[config.mk]
export PLATFORM = asap7
export DESIGN_NAME = serial_code_converter_flat
export DESIGN_NICKNAME = d
export VERILOG_FILES = /design/src/rtl/serial_code_converter_if.sv /design/src/rtl/serial_code_converter.sv /design/src/flat_wrapper.sv
export SDC_FILE = /design/constraint.sdc
export NUM_CORES = 1
export LEC_CHECK = 0
export BUFFER_PORTS_ARGS = -buffer_cell BUFx2_ASAP7_75t_R
export CAP_MARGIN = 40
export CORE_AREA = 1.2 1.2 6.1 5.8
export CORNER = BC
export CTS_CLUSTER_DIAMETER = 5
export DETAILED_ROUTE_END_ITERATION = 8
export DIE_AREA = 0 0 7.3 7
export PLACE_DENSITY_LB_ADDON = 0.05
export SYNTH_ARGS = -nofsm -noshare
export SYNTH_HDL_FRONTEND = slang
export SYNTH_SLANG_ARGS = --single-unit
export TNS_END_PERCENT = 10
[constraint.sdc]
# times in ps, capacitances in fF
create_clock -name Clk -period 180 [get_ports Clk]
set_input_delay 9 -clock Clk [delete_from_list [all_inputs] [get_ports Clk]]
set_output_delay 9 -clock Clk [all_outputs]
set_load 3 [all_outputs]
[src/rtl/serial_code_converter_if.sv]
// Serial bit stream plus framing/status strobes between a source/sink and serial_code_converter.
interface serial_code_converter_if #(
  parameter int DIGITS = 4
);
  localparam int IDXW = (DIGITS > 1) ? $clog2(DIGITS) : 1;

  logic            En;
  logic            X;
  logic            Dir;
  logic            Z;
  logic            Z_valid;
  logic [IDXW-1:0] Digit_idx;
  logic            Digit_done;
  logic            Err;
  logic            Word_done;
  logic            Word_err;

  modport master (
    output En, X, Dir,
    input  Z, Z_valid, Digit_idx, Digit_done, Err, Word_done, Word_err
  );

  modport slave (
    input  En, X, Dir,
    output Z, Z_valid, Digit_idx, Digit_done, Err, Word_done, Word_err
  );
endinterface

[src/rtl/serial_code_converter.sv]
// Serial LSB-first Excess-3 <-> BCD converter (Mealy), DIGITS digits per word,
// with bit-enable stalling, digit/word strobes and invalid-code flags.
module serial_code_converter #(
  parameter int DIGITS = 4
) (
  input  logic                     Clk,
  input  logic                     Rst,
  serial_code_converter_if.slave   bus
);
  localparam int              IDXW     = (DIGITS > 1) ? $clog2(DIGITS) : 1;
  localparam logic [3:0]      K        = 4'b0011;
  localparam logic [IDXW-1:0] LAST_IDX = IDXW'(DIGITS - 1);

  typedef enum logic [1:0] {BIT0, BIT1, BIT2, BIT3} bit_e;

  bit_e            bit_q, bit_d;
  logic [IDXW-1:0] idx_q, idx_d;
  logic            c_q, c_d;
  logic [2:0]      din_q, din_d;
  logic            dir_q, dir_d;
  logic            werr_q, werr_d;
  logic            dd_q, dd_d;
  logic            err_q, err_d;
  logic            wd_q, wd_d;
  logic            we_q, we_d;

  logic       word_start, d, k, cin, zbit, cout, invalid, last, digit_end;
  logic [3:0] v;

  // Bit-serial add/subtract of K; only the low 3 input bits need storing since bit 3 is live on X.
  always_comb begin
    word_start = (bit_q == BIT0) && (idx_q == '0);
    d          = word_start ? bus.Dir : dir_q;
    k          = K[bit_q];
    cin        = (bit_q == BIT0) ? 1'b0 : c_q;
    zbit       = bus.X ^ k ^ cin;
    cout       = d ? ((bus.X & k) | (bus.X & cin) | (k & cin))
                   : ((~bus.X & (k | cin)) | (k & cin));
    v          = {bus.X, din_q};
    invalid    = d ? (v > 4'd9) : ((v < 4'd3) || (v > 4'd12));
    last       = (idx_q == LAST_IDX);
    digit_end  = bus.En && (bit_q == BIT3);
  end

  always_ff @(posedge Clk or posedge Rst) begin
    if (Rst) begin
      bit_q  <= BIT0;
      idx_q  <= '0;
      c_q    <= 1'b0;
      din_q  <= '0;
      dir_q  <= 1'b0;
      werr_q <= 1'b0;
      dd_q   <= 1'b0;
      err_q  <= 1'b0;
      wd_q   <= 1'b0;
      we_q   <= 1'b0;
    end else begin
      bit_q  <= bit_d;
      idx_q  <= idx_d;
      c_q    <= c_d;
      din_q  <= din_d;
      dir_q  <= dir_d;
      werr_q <= werr_d;
      dd_q   <= dd_d;
      err_q  <= err_d;
      wd_q   <= wd_d;
      we_q   <= we_d;
    end
  end

  always_comb begin
    bit_d  = bit_q;
    idx_d  = idx_q;
    c_d    = c_q;
    din_d  = din_q;
    dir_d  = dir_q;
    werr_d = werr_q;
    dd_d   = digit_end;
    err_d  = digit_end && invalid;
    wd_d   = digit_end && last;
    we_d   = digit_end && last && (werr_q || invalid);
    if (bus.En) begin
      c_d = cout;
      if (word_start) dir_d = bus.Dir;
      case (bit_q)
        BIT0:    begin din_d[0] = bus.X; bit_d = BIT1; end
        BIT1:    begin din_d[1] = bus.X; bit_d = BIT2; end
        BIT2:    begin din_d[2] = bus.X; bit_d = BIT3; end
        default: begin
          bit_d  = BIT0;
          idx_d  = last ? '0 : idx_q + IDXW'(1);
          werr_d = last ? 1'b0 : (werr_q | invalid);
        end
      endcase
    end
  end

  always_comb begin
    bus.Z          = bus.En & zbit;
    bus.Z_valid    = bus.En;
    bus.Digit_idx  = idx_q;
    bus.Digit_done = dd_q;
    bus.Err        = err_q;
    bus.Word_done  = wd_q;
    bus.Word_err   = we_q;
  end
endmodule

[src/flat_wrapper.sv]
// flat-port wrapper written by rule: the top's interface ports become plain ports
module serial_code_converter_flat 
#(
  parameter int DIGITS = 4
)
  (Clk, Rst, bus_En, bus_X, bus_Dir, bus_Z, bus_Z_valid, bus_Digit_idx, bus_Digit_done, bus_Err, bus_Word_done, bus_Word_err);
  serial_code_converter_if #(.DIGITS(DIGITS)) bus_i ();
  input  logic Clk;
  input  logic Rst;
  input wire logic [$bits(bus_i.En)-1:0] bus_En;
  input wire logic [$bits(bus_i.X)-1:0] bus_X;
  input wire logic [$bits(bus_i.Dir)-1:0] bus_Dir;
  output wire logic [$bits(bus_i.Z)-1:0] bus_Z;
  output wire logic [$bits(bus_i.Z_valid)-1:0] bus_Z_valid;
  output wire logic [$bits(bus_i.Digit_idx)-1:0] bus_Digit_idx;
  output wire logic [$bits(bus_i.Digit_done)-1:0] bus_Digit_done;
  output wire logic [$bits(bus_i.Err)-1:0] bus_Err;
  output wire logic [$bits(bus_i.Word_done)-1:0] bus_Word_done;
  output wire logic [$bits(bus_i.Word_err)-1:0] bus_Word_err;
  assign bus_i.En = bus_En;
  assign bus_i.X = bus_X;
  assign bus_i.Dir = bus_Dir;
  assign bus_Z = bus_i.Z;
  assign bus_Z_valid = bus_i.Z_valid;
  assign bus_Digit_idx = bus_i.Digit_idx;
  assign bus_Digit_done = bus_i.Digit_done;
  assign bus_Err = bus_i.Err;
  assign bus_Word_done = bus_i.Word_done;
  assign bus_Word_err = bus_i.Word_err;
  serial_code_converter #(.DIGITS(DIGITS)) u_core (.Clk(Clk), .Rst(Rst), .bus(bus_i));
endmodule
==> metrics.yaml <==
status: "finished, violations left"
violations: "setup timing"
drive_gt1_share_pct: 44.3
rows: 16
drtIter0Drc: 4
syn_area_per_cell_um2: 0.150
n_antenna_cell: 0
pwr-share-seq_pct: 35.0
intPower_w: 0.000403
viasPerCell: 5.17
arrival_ps: 182
nets: 112
async_reset_ff_share_pct: 100
start_util_pct: 52.7
routedWlPerCell_um: 1.25
finalCritPeriodShare_pct: 106
synth_area_um2: 11.0
p_leak_nw: 6.94
r2r.worst_path.cells: 5
ant_nets: 0
syn-instance-count: 73
power_frac_comb_pct: 51.0
place_congestion: 0.473
portBuffers: 12
drv_slew: 0
critPathMaxStageDelay_ps: 44
fp.coreArea_um2: 20.8
htreeDepth: 1
place_hpwl_um: 134
path_buf_inv: 2
vias: 713
cp.depth: 6
worst_pin_slew_ps: 82.9
crit_chain: "BUFx3 -> AND3x1 -> AO21x1 -> XNOR2x2 -> AND2x4 -> BUFx6f"
clock.fmax_ghz: 5.23
yosys_warnings: 1
syn2layout_area_growth_pct: 28.6
worstPathMaxFanout: 6
grt_pass1_vias: 682
cts-root-buf: "BUFx2"
p_sw_share_pct: 35.9
critPathLaunchType: "flip-flop"
cts_tree: "built"
p_switching_w: 0.000225
hold_viol: 0
vdd_drop_max_uv: 13900
crit_family: "flip-flops"
clock-sinks: 14
fin_ws_ps: -11.4
preCtsSetupSlack_ps: 15.9
synth-seq-area-share_pct: 48.5
cts.clk_slew.worst_paths_ps: 20
globalRouteOverflowTotal: 0
io_pins: 13
dr.pass1.iters: 4
post-route-min-period_ps: 191
clk_latency_ps: 32
cts_buffers: 3
p_clk_share_pct: 13.9
wirelength_um: 173
ys_ff_latch: 14
postLayoutCoreUtil_pct: 67.8
grt_usage_pct: 4.67
power_density_nw_per_um2: 44600
hp-class: "primary input to flip-flop"
nFillCells: 113
cp-end-kind: "primary output"
dieArea_um2: 51.1
timing.slew.headroom_pct: 74.1
path_class: "flip-flop to primary output"
fp.dieH_um: 7
fin_skew_ps: 2.40
grt_max_degree: 15
drc: 0
cap_violations: 0
cp.required_ps: 171
die_width_um: 7.30
yosysUniqueCellTypes: 25
cts_max_path_buffers: 2
grt_pass1_wl_um: 289
synth-main-ff-cell: "DFFASRHQNx1"
rsz0062_at_grt: "true"
hold-path-cell-count: 3
cp_slowest_cell: "DFFASRHQNx1"
setup_viol: 1
-- placed cells by master, fill, tap and decap left out --
master,netlist,layout
BUFx6f,2,1
NOR2x1,3,3
AOI211x1,1,1
AND3x2,1,1
AND2x2,3,2
OA21x2,5,5
XNOR2x2,3,3
BUFx8,0,1
AND2x4,0,1
INVx2,2,3
OR3x4,2,2
AND3x1,3,3
OR3x1,4,4
INVx1,13,12
AO21x1,1,1
NAND2x2,1,1
DFFASRHQNx1,14,14
OA31x2,1,1
AOI21x1,4,4
BUFx3,0,5
OR2x2,1,1
AOI221x1,1,1
BUFx2,1,16
AND4x2,1,1
OA211x2,3,3
TIEHIx1,1,14
OAI21x1,1,1
NAND2x1,1,1
-- cells in the mapped netlist, drive strengths merged, types with 2 or more instances --
| cell type | instances | area, um^2 |
|---|---|---|
| AND2 | 3 | 0.262 |
| AND3 | 4 | 0.365 |
| AOI21 | 4 | 0.467 |
| BUF | 3 | 0.365 |
| DFFASRHQN | 14 | 5.31 |
| INV | 15 | 0.685 |
| NAND2 | 2 | 0.233 |
| NOR2 | 3 | 0.262 |
| OA21 | 5 | 0.510 |
| OA211 | 3 | 0.350 |
| OR3 | 6 | 0.612 |
| XNOR2 | 3 | 0.481 |
-- power by group through the flow --
| stage | clock network (W) | registers (W) | logic, W |
|---|---|---|---|
| 4_1_cts | 0.0000870 | 0.000218 | 0.000328 |
| 6_report | 0.0000875 | 0.000220 | 0.000321 |
| 3_5_place_dp | 0 | 0.000221 | 0.000308 |
| 2_1_floorplan | 0 | 0.000222 | 0.000254 |
| 3_3_place_gp | 0 | 0.000221 | 0.000305 |
| 5_1_grt | 0.0000913 | 0.000224 | 0.000335 |
-- final cells by class --
| class | count | area [um^2] | area share (%) |
|---|---|---|---|
| tap | 32 | 0.933 | 6.63 |
| clock buffer | 4 | 0.394 | 2.80 |
| tie | 14 | 0.612 | 4.35 |
| sequential | 14 | 5.31 | 37.7 |
| inverter | 15 | 0.700 | 4.97 |
| timing repair buffer | 19 | 1.53 | 10.9 |
| multi-input combinational | 40 | 4.61 | 32.7 |
-- state kept, by name (all words and copies together), names as in the netlist --
name	cells
u_core.bus.Word_done	1
u_core.c_q	1
u_core.bus.Digit_done	1
u_core.werr_q	1
u_core.din_q	3
u_core.dir_q	1
u_core.bit_q	2
u_core.bus.Err	1
u_core.bus.Word_err	1
u_core.bus.Digit_idx	2
-- stage by stage --
stage | cell area (um^2) | total power, W | hold slack, ps | cells | setup TNS [ps]
after detailed placement | 13.4 | 0.000529 | 29.1 | 131 | 0
after global routing | 14.1 | 0.000651 | 2.88 | 138 | -17.4
after global placement | 13.4 | 0.000526 | 28.4 | 131 | 0
after CTS | 14.1 | 0.000633 | 3.05 | 138 | -13.1
after floorplan | 11.5 | 0.000476 | 10.5 | 86 | 0
final | 14.1 | 0.000628 | 3.20 | 138 | -11.4
-- worst paths after layout --
path                            startpoint                       to  slack [ps]
max                        u_core.bit_q[1]                    bus_Z         -11
min                                 bus_En             u_core.dir_q           3
max reg2reg                u_core.bit_q[0]      u_core.bus.Word_err           6
min reg2reg                   u_core.dir_q             u_core.dir_q          39
max in group asynchronous              Rst  u_core.bus.Digit_idx[1]         160
min in group asynchronous              Rst          u_core.din_q[2]           4
-- cell families (layout without fill, tap and decap cells) --
logic type             Yosys count  in the layout  share of synthesized area, %
AO/OA/AOI/OAI                   17             17                          19.4
AND/OR/NAND/NOR                 20             20                          17.7
buffers and inverters           18             38                          9.59
XOR/XNOR                         3              3                          4.39
other                            1             14                         0.399
flip-flops                      14             14                          48.5
-- repair_timing --
item	in CTS	in global routing
hold buffers	2	0
pin swaps	1	2
gates resized for setup	4	0
setup buffers	1	1
hold endpoints to repair	15	0
setup endpoints to repair	1	2
-- metal layers --
layer | routed length, um | GRT usage, % | vias up
M4 | 21 | 2.78 | 12
M3 | 80 | 8.20 | 52
M1 | - | - | 287
M6 | 0 | 0 | 0
M7 | 0 | 0 | -
M5 | 9 | 2.66 | 0
M2 | 63 | 9.64 | 362
-- worst register-to-register path: stages, from the launching register on --
cell	delay (ps)
DFFASRHQNx1	52
BUFx3	23
OR3x4	36
OR3x1	24
INVx1	13
AND2x2	16
No activity file was read; power rests on OpenSTA's default activity.
